===== config.mk =====
export PLATFORM = ihp-sg13g2
export DESIGN_NAME = uart_imem_loader
export DESIGN_NICKNAME = d
export VERILOG_FILES = /design/src/rtl/loader_pkg.sv /design/src/rtl/uart_rx_byte.sv /design/src/rtl/uart_imem_loader.sv
export SDC_FILE = /design/constraint.sdc
export NUM_CORES = 1
export LEC_CHECK = 0
export BUFFER_PORTS_ARGS = -buffer_cell sg13g2_buf_4
export CAP_MARGIN = 20
export CORE_ASPECT_RATIO = 0.9
export CORE_UTILIZATION = 55
export CTS_CLUSTER_SIZE = 6
export DETAILED_ROUTE_END_ITERATION = 10
export HOLD_SLACK_MARGIN = 0.06
export PLACE_DENSITY = 0.81
export SYNTH_ARGS = -nofsm -noshare
export SYNTH_HDL_FRONTEND = slang
export SYNTH_SLANG_ARGS = --single-unit

===== constraint.sdc =====
create_clock -name CLK -period 3.08 [get_ports CLK]
set_clock_uncertainty 0.05 [all_clocks]
set_input_delay 0.616 -clock CLK [delete_from_list [all_inputs] [get_ports CLK]]
set_output_delay 0.616 -clock CLK [all_outputs]
set_load 0.02 [all_outputs]

===== src/rtl/loader_pkg.sv =====
// Shared definitions for the UART instruction-memory loader.
// Holds the default frame marker and memory depth, and the frame FSM state type.
// The word index width comes from a helper so the top can re-derive it when the
// depth parameter is overridden.
package loader_pkg;

    localparam logic [7:0]  SYNC_BYTE_DEF = 8'hA5;
    localparam int unsigned MAX_WORDS_DEF = 14;

    // Index width for a memory of n words (at least one bit).
    function automatic int unsigned idx_width(input int unsigned n);
        return (n > 1) ? $clog2(n) : 1;
    endfunction

    localparam int unsigned WORD_IDX_W = idx_width(MAX_WORDS_DEF);

    typedef enum logic [2:0] {
        StIdle,
        StCount,
        StData,
        StWrite,
        StCheck,
        StDone,
        StErr
    } loader_state_e;

endpackage


===== src/rtl/uart_rx_byte.sv =====
// 8N1 UART receiver.
// Ports:
//   CLK       in   system clock, rising edge
//   rst_n     in   synchronous active-low reset
//   rx        in   asynchronous serial input, idle high
//   rx_valid  out  one-cycle pulse when a byte (and its stop bit) has been sampled
//   rx_data   out  received byte, valid with rx_valid
//   rx_ferr   out  stop bit was sampled low, valid with rx_valid
module uart_rx_byte #(
    parameter int unsigned CLKS_PER_BIT = 87
) (
    input  logic       CLK,
    input  logic       rst_n,
    input  logic       rx,
    output logic       rx_valid,
    output logic [7:0] rx_data,
    output logic       rx_ferr
);

    localparam int unsigned CNT_W = $clog2(CLKS_PER_BIT);
    localparam logic [CNT_W-1:0] HALF_M1 = CNT_W'(CLKS_PER_BIT / 2 - 1);
    localparam logic [CNT_W-1:0] FULL_M1 = CNT_W'(CLKS_PER_BIT - 1);

    typedef enum logic [1:0] {RxIdle, RxStart, RxData, RxStop} rx_state_e;

    rx_state_e        state_q;
    logic             rx_meta_q, rx_sync_q, rx_prev_q;
    logic [CNT_W-1:0] cnt_q;
    logic [2:0]       bit_q;
    logic [7:0]       shift_q;

    always_ff @(posedge CLK) begin
        if (!rst_n) begin
            rx_meta_q <= 1'b1;
            rx_sync_q <= 1'b1;
            rx_prev_q <= 1'b1;
            state_q   <= RxIdle;
            cnt_q     <= '0;
            bit_q     <= '0;
            shift_q   <= '0;
            rx_valid  <= 1'b0;
            rx_data   <= '0;
            rx_ferr   <= 1'b0;
        end else begin
            rx_meta_q <= rx;
            rx_sync_q <= rx_meta_q;
            rx_prev_q <= rx_sync_q;
            rx_valid  <= 1'b0;
            unique case (state_q)
                RxIdle: begin
                    // Falling edge only, so a line stuck low after a bad stop bit
                    // cannot retrigger.
                    if (rx_prev_q && !rx_sync_q) begin
                        state_q <= RxStart;
                        cnt_q   <= '0;
                    end
                end
                RxStart: begin
                    if (cnt_q == HALF_M1) begin
                        cnt_q <= '0;
                        bit_q <= '0;
                        // Line back high at mid start bit: treat as a glitch.
                        state_q <= rx_sync_q ? RxIdle : RxData;
                    end else begin
                        cnt_q <= cnt_q + 1'b1;
                    end
                end
                RxData: begin
                    if (cnt_q == FULL_M1) begin
                        cnt_q   <= '0;
                        shift_q <= {rx_sync_q, shift_q[7:1]};
                        bit_q   <= bit_q + 1'b1;
                        if (bit_q == 3'd7) begin
                            state_q <= RxStop;
                        end
                    end else begin
                        cnt_q <= cnt_q + 1'b1;
                    end
                end
                RxStop: begin
                    if (cnt_q == FULL_M1) begin
                        cnt_q    <= '0;
                        state_q  <= RxIdle;
                        rx_valid <= 1'b1;
                        rx_data  <= shift_q;
                        rx_ferr  <= !rx_sync_q;
                    end else begin
                        cnt_q <= cnt_q + 1'b1;
                    end
                end
                default: state_q <= RxIdle;
            endcase
        end
    end

endmodule


===== src/rtl/uart_imem_loader.sv =====
// Loads instruction memory from a framed UART byte stream.
// Frame: SYNC_BYTE, N, 4*N data bytes (little-endian words), XOR of the data bytes.
// Ports:
//   CLK          in   system clock, rising edge
//   rst_n        in   synchronous active-low reset
//   uart_rx      in   serial input, idle high
//   imem_we      out  one-cycle write strobe
//   imem_addr    out  word-aligned byte address, held until the next word
//   imem_wd      out  write data, held until the next word
//   prog_active  out  high while a frame is in progress (core held in reset)
//   load_done    out  sticky: last frame completed with good checksum
//   load_err     out  sticky: last frame was rejected
module uart_imem_loader
    import loader_pkg::*;
#(
    parameter int unsigned CLKS_PER_BIT = 87,
    parameter int unsigned MAX_WORDS    = MAX_WORDS_DEF,
    parameter logic [7:0]  SYNC_BYTE    = SYNC_BYTE_DEF
) (
    input  logic        CLK,
    input  logic        rst_n,
    input  logic        uart_rx,
    output logic        imem_we,
    output logic [31:0] imem_addr,
    output logic [31:0] imem_wd,
    output logic        prog_active,
    output logic        load_done,
    output logic        load_err
);

    localparam int unsigned IDX_W = idx_width(MAX_WORDS);
    localparam logic [7:0]  MAX_N = 8'(MAX_WORDS);

    logic       rx_valid;
    logic [7:0] rx_data;
    logic       rx_ferr;

    uart_rx_byte #(
        .CLKS_PER_BIT(CLKS_PER_BIT)
    ) u_rx (
        .CLK     (CLK),
        .rst_n   (rst_n),
        .rx      (uart_rx),
        .rx_valid(rx_valid),
        .rx_data (rx_data),
        .rx_ferr (rx_ferr)
    );

    loader_state_e    state_q;
    logic [IDX_W-1:0] word_idx_q;
    logic [1:0]       byte_idx_q;
    logic [7:0]       chk_q;
    logic [7:0]       count_q;
    logic [31:0]      word_q;   // assembly buffer, keeps imem_wd stable meanwhile

    logic       rx_ok, rx_bad;
    logic [7:0] words_written;

    assign rx_ok         = rx_valid && !rx_ferr;
    assign rx_bad        = rx_valid && rx_ferr;
    assign words_written = 8'(word_idx_q) + 8'd1;

    always_ff @(posedge CLK) begin
        if (!rst_n) begin
            state_q     <= StIdle;
            word_idx_q  <= '0;
            byte_idx_q  <= '0;
            chk_q       <= '0;
            count_q     <= '0;
            word_q      <= '0;
            imem_we     <= 1'b0;
            imem_addr   <= '0;
            imem_wd     <= '0;
            prog_active <= 1'b0;
            load_done   <= 1'b0;
            load_err    <= 1'b0;
        end else begin
            imem_we <= 1'b0;
            unique case (state_q)
                StIdle: begin
                    if (rx_ok && rx_data == SYNC_BYTE) begin
                        prog_active <= 1'b1;
                        load_done   <= 1'b0;
                        load_err    <= 1'b0;
                        word_idx_q  <= '0;
                        byte_idx_q  <= '0;
                        chk_q       <= '0;
                        state_q     <= StCount;
                    end
                end
                StCount: begin
                    if (rx_bad) begin
                        state_q <= StErr;
                    end else if (rx_ok) begin
                        count_q <= rx_data;
                        state_q <= (rx_data == 8'd0 || rx_data > MAX_N) ? StErr : StData;
                    end
                end
                StData: begin
                    if (rx_bad) begin
                        state_q <= StErr;
                    end else if (rx_ok) begin
                        word_q[8*byte_idx_q +: 8] <= rx_data;
                        chk_q      <= chk_q ^ rx_data;
                        byte_idx_q <= byte_idx_q + 1'b1;
                        if (byte_idx_q == 2'd3) begin
                            state_q <= StWrite;
                        end
                    end
                end
                StWrite: begin
                    imem_we    <= 1'b1;
                    imem_addr  <= 32'({word_idx_q, 2'b00});
                    imem_wd    <= word_q;
                    word_idx_q <= word_idx_q + 1'b1;
                    byte_idx_q <= '0;
                    state_q    <= (words_written == count_q) ? StCheck : StData;
                end
                StCheck: begin
                    if (rx_bad) begin
                        state_q <= StErr;
                    end else if (rx_ok) begin
                        state_q <= (rx_data == chk_q) ? StDone : StErr;
                    end
                end
                StDone: begin
                    load_done   <= 1'b1;
                    prog_active <= 1'b0;
                    state_q     <= StIdle;
                end
                StErr: begin
                    load_err    <= 1'b1;
                    prog_active <= 1'b0;
                    state_q     <= StIdle;
                end
                default: state_q <= StIdle;
            endcase
        end
    end

endmodule


== After elaboration in Yosys (flattened, before gate mapping) ==
Cells that the tools add are included.
Operators by class
  add/subtract/negate cells: 6
  magnitude comparators: 1
  eq/ne operators: 28
  shift-type cells: 2
  mux-type cells: 44
  bitwise gates (word level): 2
  reductions and logical operators: 33
Operators with widths (number)
  $mux W3: 12
  $neg A5 Y34: 1
  $shift A8 B34 Y32 const A: 1
  $shiftx A8 B34 Y32: 1
  $bwmux W32: 1
  $mux W8: 3
  $mux W7: 3
  $pmux W7 S3: 1
  $mux W2: 10
  $pmux W8 S2: 1
  $pmux W3 S5: 1
  $reduce_and A2 Y1: 7
  $eq A3 B3 Y1 const B: 4
  $ne A3 B3 Y1 const B: 4
  $reduce_bool A2 Y1: 6
  $ne A2 B1 Y1 const B: 5
  $reduce_and A5 Y1: 2
  $reduce_and A3 Y1: 3
  $eq A5 B8 Y1: 1
  $eq A8 B8 Y1: 1
  $eq A8 B8 Y1 const B: 1
  $gt A8 B4 Y1 const B: 1
  $logic_not A8 Y1: 1
  $pmux W2 S4: 1
  other kinds (28): 44
Word-level totals
  register bits after elaboration: 130
  input bits: 3
  output and inout port bits: 68
  word-level logic and storage cells: 138

== Longest topological paths before layout ==
Gate-level depths: netlist of the first run.
  depth after elaboration: 6
  mapped depth: 8
  gate-level depth less buffers: 6

== By module ==
A second synthesis of the first run with hierarchy kept.
Second synthesis, totals
  cell total of the unflattened synthesis: 720
  area total of the unflattened synthesis: 11784.5 um2
By module, submodules not included
  uart_imem_loader: times used 1, cells each 546, area an instance 8776.2 um2, sequential area each 4751.9 um2
  uart_rx_byte: times used 1, cells each 174, area an instance 3008.2 um2, sequential area each 1616.6 um2

== Worst setup path after synthesis of the first run ==
OpenSTA, ideal clock, no wires.
  path type: input-to-reg
  start: input port rst_n
  end: register byte_idx_q[1]
  setup time: 124 ps
  data arrival time: 1154 ps
  required time: 2906 ps
  setup slack: 1752 ps
  stages on the path: 5
  buffers on the path: 3
  cells stage by stage: buf_1 > inv_1 > buf_1 > buf_1 > nor2_1
RTL lines
  from (decl): RTL line uart_imem_loader.sv:21  | input logic rst_n,
  to (signal assigned): RTL line uart_imem_loader.sv:105  | byte_idx_q <= byte_idx_q + 1'b1;
  to (decl): RTL line uart_imem_loader.sv:51  | logic [1:0] byte_idx_q;
No word-level cell between the ends.

== Worst setup path in the final report of the first run ==
  start: register state_q[1]
  end: register imem_wd[24]
On the way
  word-level cells in the longest chain between the ends: 1
RTL lines
  from (decl): RTL line uart_imem_loader.sv:49  | loader_state_e state_q;
  from (signal assigned): RTL line uart_imem_loader.sv:65  | state_q <= StIdle;
  from (signal assigned): RTL line uart_imem_loader.sv:88  | state_q <= StCount;
  from (signal assigned): RTL line uart_imem_loader.sv:93  | state_q <= StErr;
  $eq A3 B2 Y1: RTL line uart_imem_loader.sv:79  | unique case (state_q)
  to (signal assigned): RTL line uart_imem_loader.sv:114  | imem_wd <= word_q;
  to (decl): RTL line uart_imem_loader.sv:25  | output logic [31:0] imem_wd,
No other way between the ends.
A chain may end at the register's enable or synchronous reset.

==> results of run 1 <==
## routing by layer
| metal | vias up | part of all wire [%] | GRT usage (%) |
|---|---|---|---|
| Metal5 | - | 0.062 | 0 |
| Metal1 | 2741 | - | - |
| Metal4 | 4 | 4.3 | 0.175 |
| Metal2 | 2262 | 56 | 24.3 |
| Metal3 | 160 | 40 | 12.7 |
## synth_stat cells
master    instances
dfrbpq_1        130
nand2_1         129
a21oi_1          95
buf_1            64
nor2_1           37
nand2b_1         33
and2_1           30
o21ai_1          26
mux2_1           25
nor2b_1          17
inv_1            14
nand4_1          13
xnor2_1          12
a22oi_1          10
buf_4            10
nand3_1          10
buf_2             8
or2_1             8
a221oi_1          6
nor4_1            5
a21o_1            4
xor2_1            4
and3_1            3
buf_8             3
nor3_1            3
and4_1            2
nor2_2            2
nor3_2            2
nor4_2            2
or4_1             2
nand2b_2          1
nand3b_1          1
or3_1             1
tiehi             1
tielo             1
## layout make-up
cell class	instances	area share, %
flip-flops and latches	130	43.3
clock inverters	2	0.0740
inverters	14	0.518
clock buffers	49	10.2
tie cells	158	7.80
multi-input cells	483	31.2
repair buffers	98	6.91
## worst max-delay path by stage
stage | to | slack [ps] | start
6_report | imem_wd[24]$_SDFFE_PN0P_ | 1400 | state_q[1]$_SDFFE_PN0P_
5_1_grt | imem_wd[30]$_SDFFE_PN0P_ | 1230 | state_q[1]$_SDFFE_PN0P_
4_1_cts | imem_wd[20]$_SDFFE_PN0P_ | 1420 | state_q[1]$_SDFFE_PN0P_
3_5_place_dp | word_idx_q[2]$_SDFFE_PN0P_ | 1350 | rst_n
3_3_place_gp | word_idx_q[2]$_SDFFE_PN0P_ | 1430 | rst_n
2_1_floorplan | byte_idx_q[1]$_SDFFE_PN0P_ | 1750 | rst_n
## registers in the layout (all words and copies together) (netlist names), 3 cells and up
signal	cells
imem_wd	32
word_q	32
chk_q	8
count_q	8
u_rx.rx_data	8
u_rx.shift_q	8
u_rx.cnt_q	7
imem_addr	4
word_idx_q	4
state_q	3
u_rx.bit_q	3
## cells by family after synthesis
family                    count (synthesis)  synth area share (%)
AOI/OAI and AO/OA                       141                  11.4
xor gates and xnor gates                 16                  1.97
buffers and inverters                    99                  7.03
DFF                                     130                  54.0
muxes                                    25                  3.85
other                                     2                 0.123
and+or+nand+nor                         301                  21.6
## per-stage QoR
stage / std cells / setup WS [ps] / total power, W
3_3_place_gp: 883 / 1430 / 0.00239
4_1_cts: 934 / 1420 / 0.00454
3_5_place_dp: 883 / 1350 / 0.00239
5_1_grt: 934 / 1230 / 0.00465
6_report: 934 / 1400 / 0.00453
2_1_floorplan: 870 / 1750 / 0.00238
## power groups by stage
stage | clock network (W) | logic, W | registers [W]
6_report | 0.00215 | 0.0000879 | 0.00230
5_1_grt | 0.00226 | 0.0000991 | 0.00229
4_1_cts | 0.00217 | 0.0000816 | 0.00229
3_5_place_dp | 0 | 0.0000809 | 0.00231
3_3_place_gp | 0 | 0.0000783 | 0.00231
2_1_floorplan | 0 | 0.0000746 | 0.00231
==> results.ini, run 1 <==
[run_status]
status=finished, violations left
violations=max-fanout violations

[synthesis]
ys_top_cells_by_area=dfrbpq_1, nand2_1, a21oi_1
ys_seq_area_share_pct=54.0
syn_area_um2=11800
ys_ff_latch=130
yosys_warnings=1
synth_top_area_cell=dfrbpq_1
yosysTopAreaCellShare_pct=54.0
synthCells=714
synth_cell_type_count=35
syn_area_per_cell_um2=16.5

[routing]
dr.pass1.iters=5
drtAntennaViolNets=0
avgViaCountPerCell=5.53
routedWlPerCell_um=22.6
wl_metal4_um=907
drc=0
wirelength_mm=21.1
vias=5167
drt_iter0_drc=329
metal3_length_mm=8.34
drt-metal2-wl_mm=11.8

[global_routing]
grt_pass1_vias=5263
grt_overflow=0
grt_usage_pct=8.96
grt_max_degree=17
antenna_found_initial=0
grt_first_pass_wirelength_mm=34.5

[sta]
drv_slew=0
hold_violations=0
relSlewSlack_pct=83.0
fin_crit_ps=1680
max_freq_mhz=594
hold_slack_ps=232
tightest_slew_ps=427
fin_setup_tns_ps=0
rsz0062_at_grt=false
drv_fanout=1
setup_viol=0
post-route-period-util_pct=54.6

[die]
coreArea_um2=21000
nWellTaps=0
die_w_um=189
rows=36
die_h_um=174
io_pins=71
start_util_pct=56.2
dieArea_um2=32900

[clock_tree]
post_cts_resized=0
clk_latency_ps=360
cts_buffer_depth=3
cts-root-buf=buf_8
hold_buffers=0
cts_setup_buffers=0
path_clk_slew_ps=20
cts.sinks=130
cts_tree=built
cts_buffers=49
htreeDepth=5

[worst_setup_path]
arrival_ps=1860
cp-start-kind=flip-flop
cp_slowest_cell=nor2_2
r2r_end=imem_wd[24]$_SDFFE_PN0P_
r2r_slack_ps=1400
cpMostUsedCell=buf_1
cp_cell_sequence=buf_1 > nand2_1 > nor2_2 > buf_1 > buf_1 > buf_1 > nand2_1 > a21oi_1
critical_path.top_delay_family=buffers and inverters
crit_type=flip-flop to flip-flop
cp.depth=8
required_ps=3260
cp_max_fo=8
reg2reg_from=state_q[1]$_SDFFE_PN0P_
cpPeakStageDelay_ps=210
critPathBufInv=4
r2r_cells=8
end_kind=flip-flop

[worst_hold_path]
hold_path_end=u_rx.rx_sync_q$_SDFF_PN1_
hp-start=u_rx.rx_meta_q$_SDFF_PN1_
min_path_cells=1
hold_class=flip-flop to flip-flop

[pwr]
clkPwrFrac_pct=47.4
p_seq_share_pct=50.7
max-vdd-ir-drop_v=0.00700
power_per_cell_area_nw_per_um2=308
power_leakage_nw=491
power.internal_w=0.00384
switching_power_w=0.000686
combPwrFrac_pct=1.9
swShare_pct=15.1

[layout]
n_antenna_cell=0
multi_input_area_um2=4580
final_util_pct=70.1
area_growth_syn_to_layout_pct=24.7
final_cell_mix=dfrbpq_1, tiehi, nand2_1
final_cell_area_um2=14700
layout-drive-gt1-share_pct=10.5
n_fill_cell=945
finalNetCount=937
regArea_um2=6370

[job]
maxCapViolCount=0

[place]
placed_area_um2=13200
gp_congestion=0.467
io_buffers=42
place_hpwl_mm=15.8

Power figures use the tool's default switching activity.
==> inputs of run 2 (changes only) <==
==> constraint.sdc (replaced) <==
create_clock -name CLK -period 1.62 [get_ports CLK]
set_clock_uncertainty 0.05 [all_clocks]
set_input_delay 0.324 -clock CLK [delete_from_list [all_inputs] [get_ports CLK]]
set_output_delay 0.324 -clock CLK [all_outputs]
set_load 0.02 [all_outputs]
==> results.ini, run 2 (synthesis results as in run 1) <==
[run_status]
status=finished, violations left
violations=max-fanout violations

[die]
start_util_pct=56.2
dieArea_um2=32900
nWellTaps=0
rows=36
die_w_um=189
io_pins=71
coreArea_um2=21000
die_h_um=174

[sta]
tightest_slew_ps=382
max_freq_mhz=670
relSlewSlack_pct=84.8
drv_slew=0
post-route-period-util_pct=92.2
setup_viol=0
fin_setup_tns_ps=0
drv_fanout=1
fin_crit_ps=1490
rsz0062_at_grt=false
hold_violations=0

[worst_setup_path]
r2r_slack_ps=130
end_kind=flip-flop
required_ps=1820
r2r_end=u_rx.rx_data[5]$_SDFFE_PN0P_
cp_max_fo=8
crit_type=flip-flop to flip-flop
arrival_ps=1690
reg2reg_from=u_rx.cnt_q[1]$_SDFFE_PN0P_
cp-start-kind=flip-flop
r2r_cells=6

[routing]
drt_iter0_drc=226
drt-metal2-wl_mm=12.0
dr.pass1.iters=4
wl_metal4_um=594
drc=0
routedWlPerCell_um=22.7
drtAntennaViolNets=0
wirelength_mm=21.5
vias=5170
avgViaCountPerCell=5.47
metal3_length_mm=8.87

[layout]
layout-drive-gt1-share_pct=11.2
area_growth_syn_to_layout_pct=25.7
finalNetCount=948
final_cell_mix=dfrbpq_1, tiehi, nand2_1
n_antenna_cell=0
final_cell_area_um2=14800
reg.largest.list=imem_wd: 32 flops, word_q: 32 flops
multi_input_area_um2=4580
n_fill_cell=935
regArea_um2=6370

[clock_tree]
clk_latency_ps=370
cts_tree=built
cts.sinks=130
cts-root-buf=buf_8
post_cts_resized=0
cts_setup_buffers=0
path_clk_slew_ps=30
hold_buffers=1
cts_buffer_depth=3
cts_buffers=49
htreeDepth=5

[global_routing]
grt_max_degree=17
grt_overflow=0
grt_first_pass_wirelength_mm=35.3
grt_usage_pct=9.17
antenna_found_initial=0
grt_pass1_vias=5384

[place]
placed_area_um2=13300
gp_congestion=0.485
place_hpwl_mm=15.9
io_buffers=42

[worst_hold_path]
hold_class=input port to flip-flop
min_path_cells=3
hp-start=rst_n
hold_path_end=imem_wd[17]$_SDFFE_PN0P_

[pwr]
power_per_cell_area_nw_per_um2=582
power_leakage_nw=482
max-vdd-ir-drop_v=0.0138

[job]
maxCapViolCount=0

==> run 2: changes by cell type in the layout (fill, tap and decap cells not counted) <==
| cell | change |
|---|---|
| buf_1 | +2 |
| buf_2 | +7 |
| buf_8 | +1 |
| dlygate4sd3_1 | +1 |
==> run 2: area by class of cell <==
class | instances | share of cell area, %
timing repair buffer | 109 | 7.65
clock inverter | 2 | 0.0734
clock buffer | 49 | 10.1
inverter | 14 | 0.514
tie | 158 | 7.74
sequential | 130 | 43.0
multi-input combinational | 483 | 30.9
==> run 2: worst max-delay path, cell delays in order, from the launching register on <==
cell and delay (ps):
dfrbpq_1 240, nand3_1 120, nor4_2 170, nand3_1 270, buf_1 240, mux2_1 180, and2_1 100
==> run 2: worst max path at each step <==
| stage | startpoint | endpoint | slack, ps | cells past startpoint |
|---|---|---|---|---|
| 6_report | u_rx.cnt_q[1]$_SDFFE_PN0P_ | u_rx.rx_data[5]$_SDFFE_PN0P_ | 130 | 6 |
| 3_3_place_gp | u_rx.cnt_q[4]$_SDFFE_PN0P_ | u_rx.rx_data[3]$_SDFFE_PN0P_ | 270 | 6 |
| 4_1_cts | u_rx.cnt_q[1]$_SDFFE_PN0P_ | u_rx.rx_data[5]$_SDFFE_PN0P_ | 140 | 6 |
| 5_1_grt | u_rx.cnt_q[4]$_SDFFE_PN0P_ | u_rx.rx_data[5]$_SDFFE_PN0P_ | 40 | 6 |
| 3_5_place_dp | u_rx.cnt_q[1]$_SDFFE_PN0P_ | u_rx.rx_data[3]$_SDFFE_PN0P_ | 150 | 6 |
| 2_1_floorplan | u_rx.cnt_q[4]$_SDFFE_PN0P_ | u_rx.rx_data[7]$_SDFFE_PN0P_ | 470 | 6 |
==> run 2: metal layers <==
| metal | vias to the layer above | part of all wire (%) | track usage (%) |
|---|---|---|---|
| Metal5 | - | 0.17 | 0 |
| Metal3 | 97 | 41 | 13.6 |
| Metal2 | 2321 | 56 | 24.3 |
| Metal1 | 2750 | - | - |
| Metal4 | 2 | 2.8 | 0 |
==> run 2: through the flow <==
stage / worst slack [ps] / instances / hold WS (ps) / total power (W) / util (%)
2_1_floorplan: 471 / 870 / 203 / 0.00453 / -
3_3_place_gp: 269 / 893 / 209 / 0.00455 / 63.4
3_5_place_dp: 154 / 893 / 213 / 0.00455 / 63.4
4_1_cts: 144 / 945 / 158 / 0.00865 / 70.7
5_1_grt: 42.1 / 945 / 125 / 0.00886 / 70.7
6_report: 127 / 945 / 167 / 0.00863 / 70.7
==> run 2: power by group <==
part / internal [W] / switching (W) / total, W
logic: 0.0000304 / 0.000141 / 0.000171
clock network: 0.00293 / 0.00117 / 0.00409
registers: 0.00436 / 0.00000711 / 0.00436
total: 0.00731 / 0.00131 / 0.00863
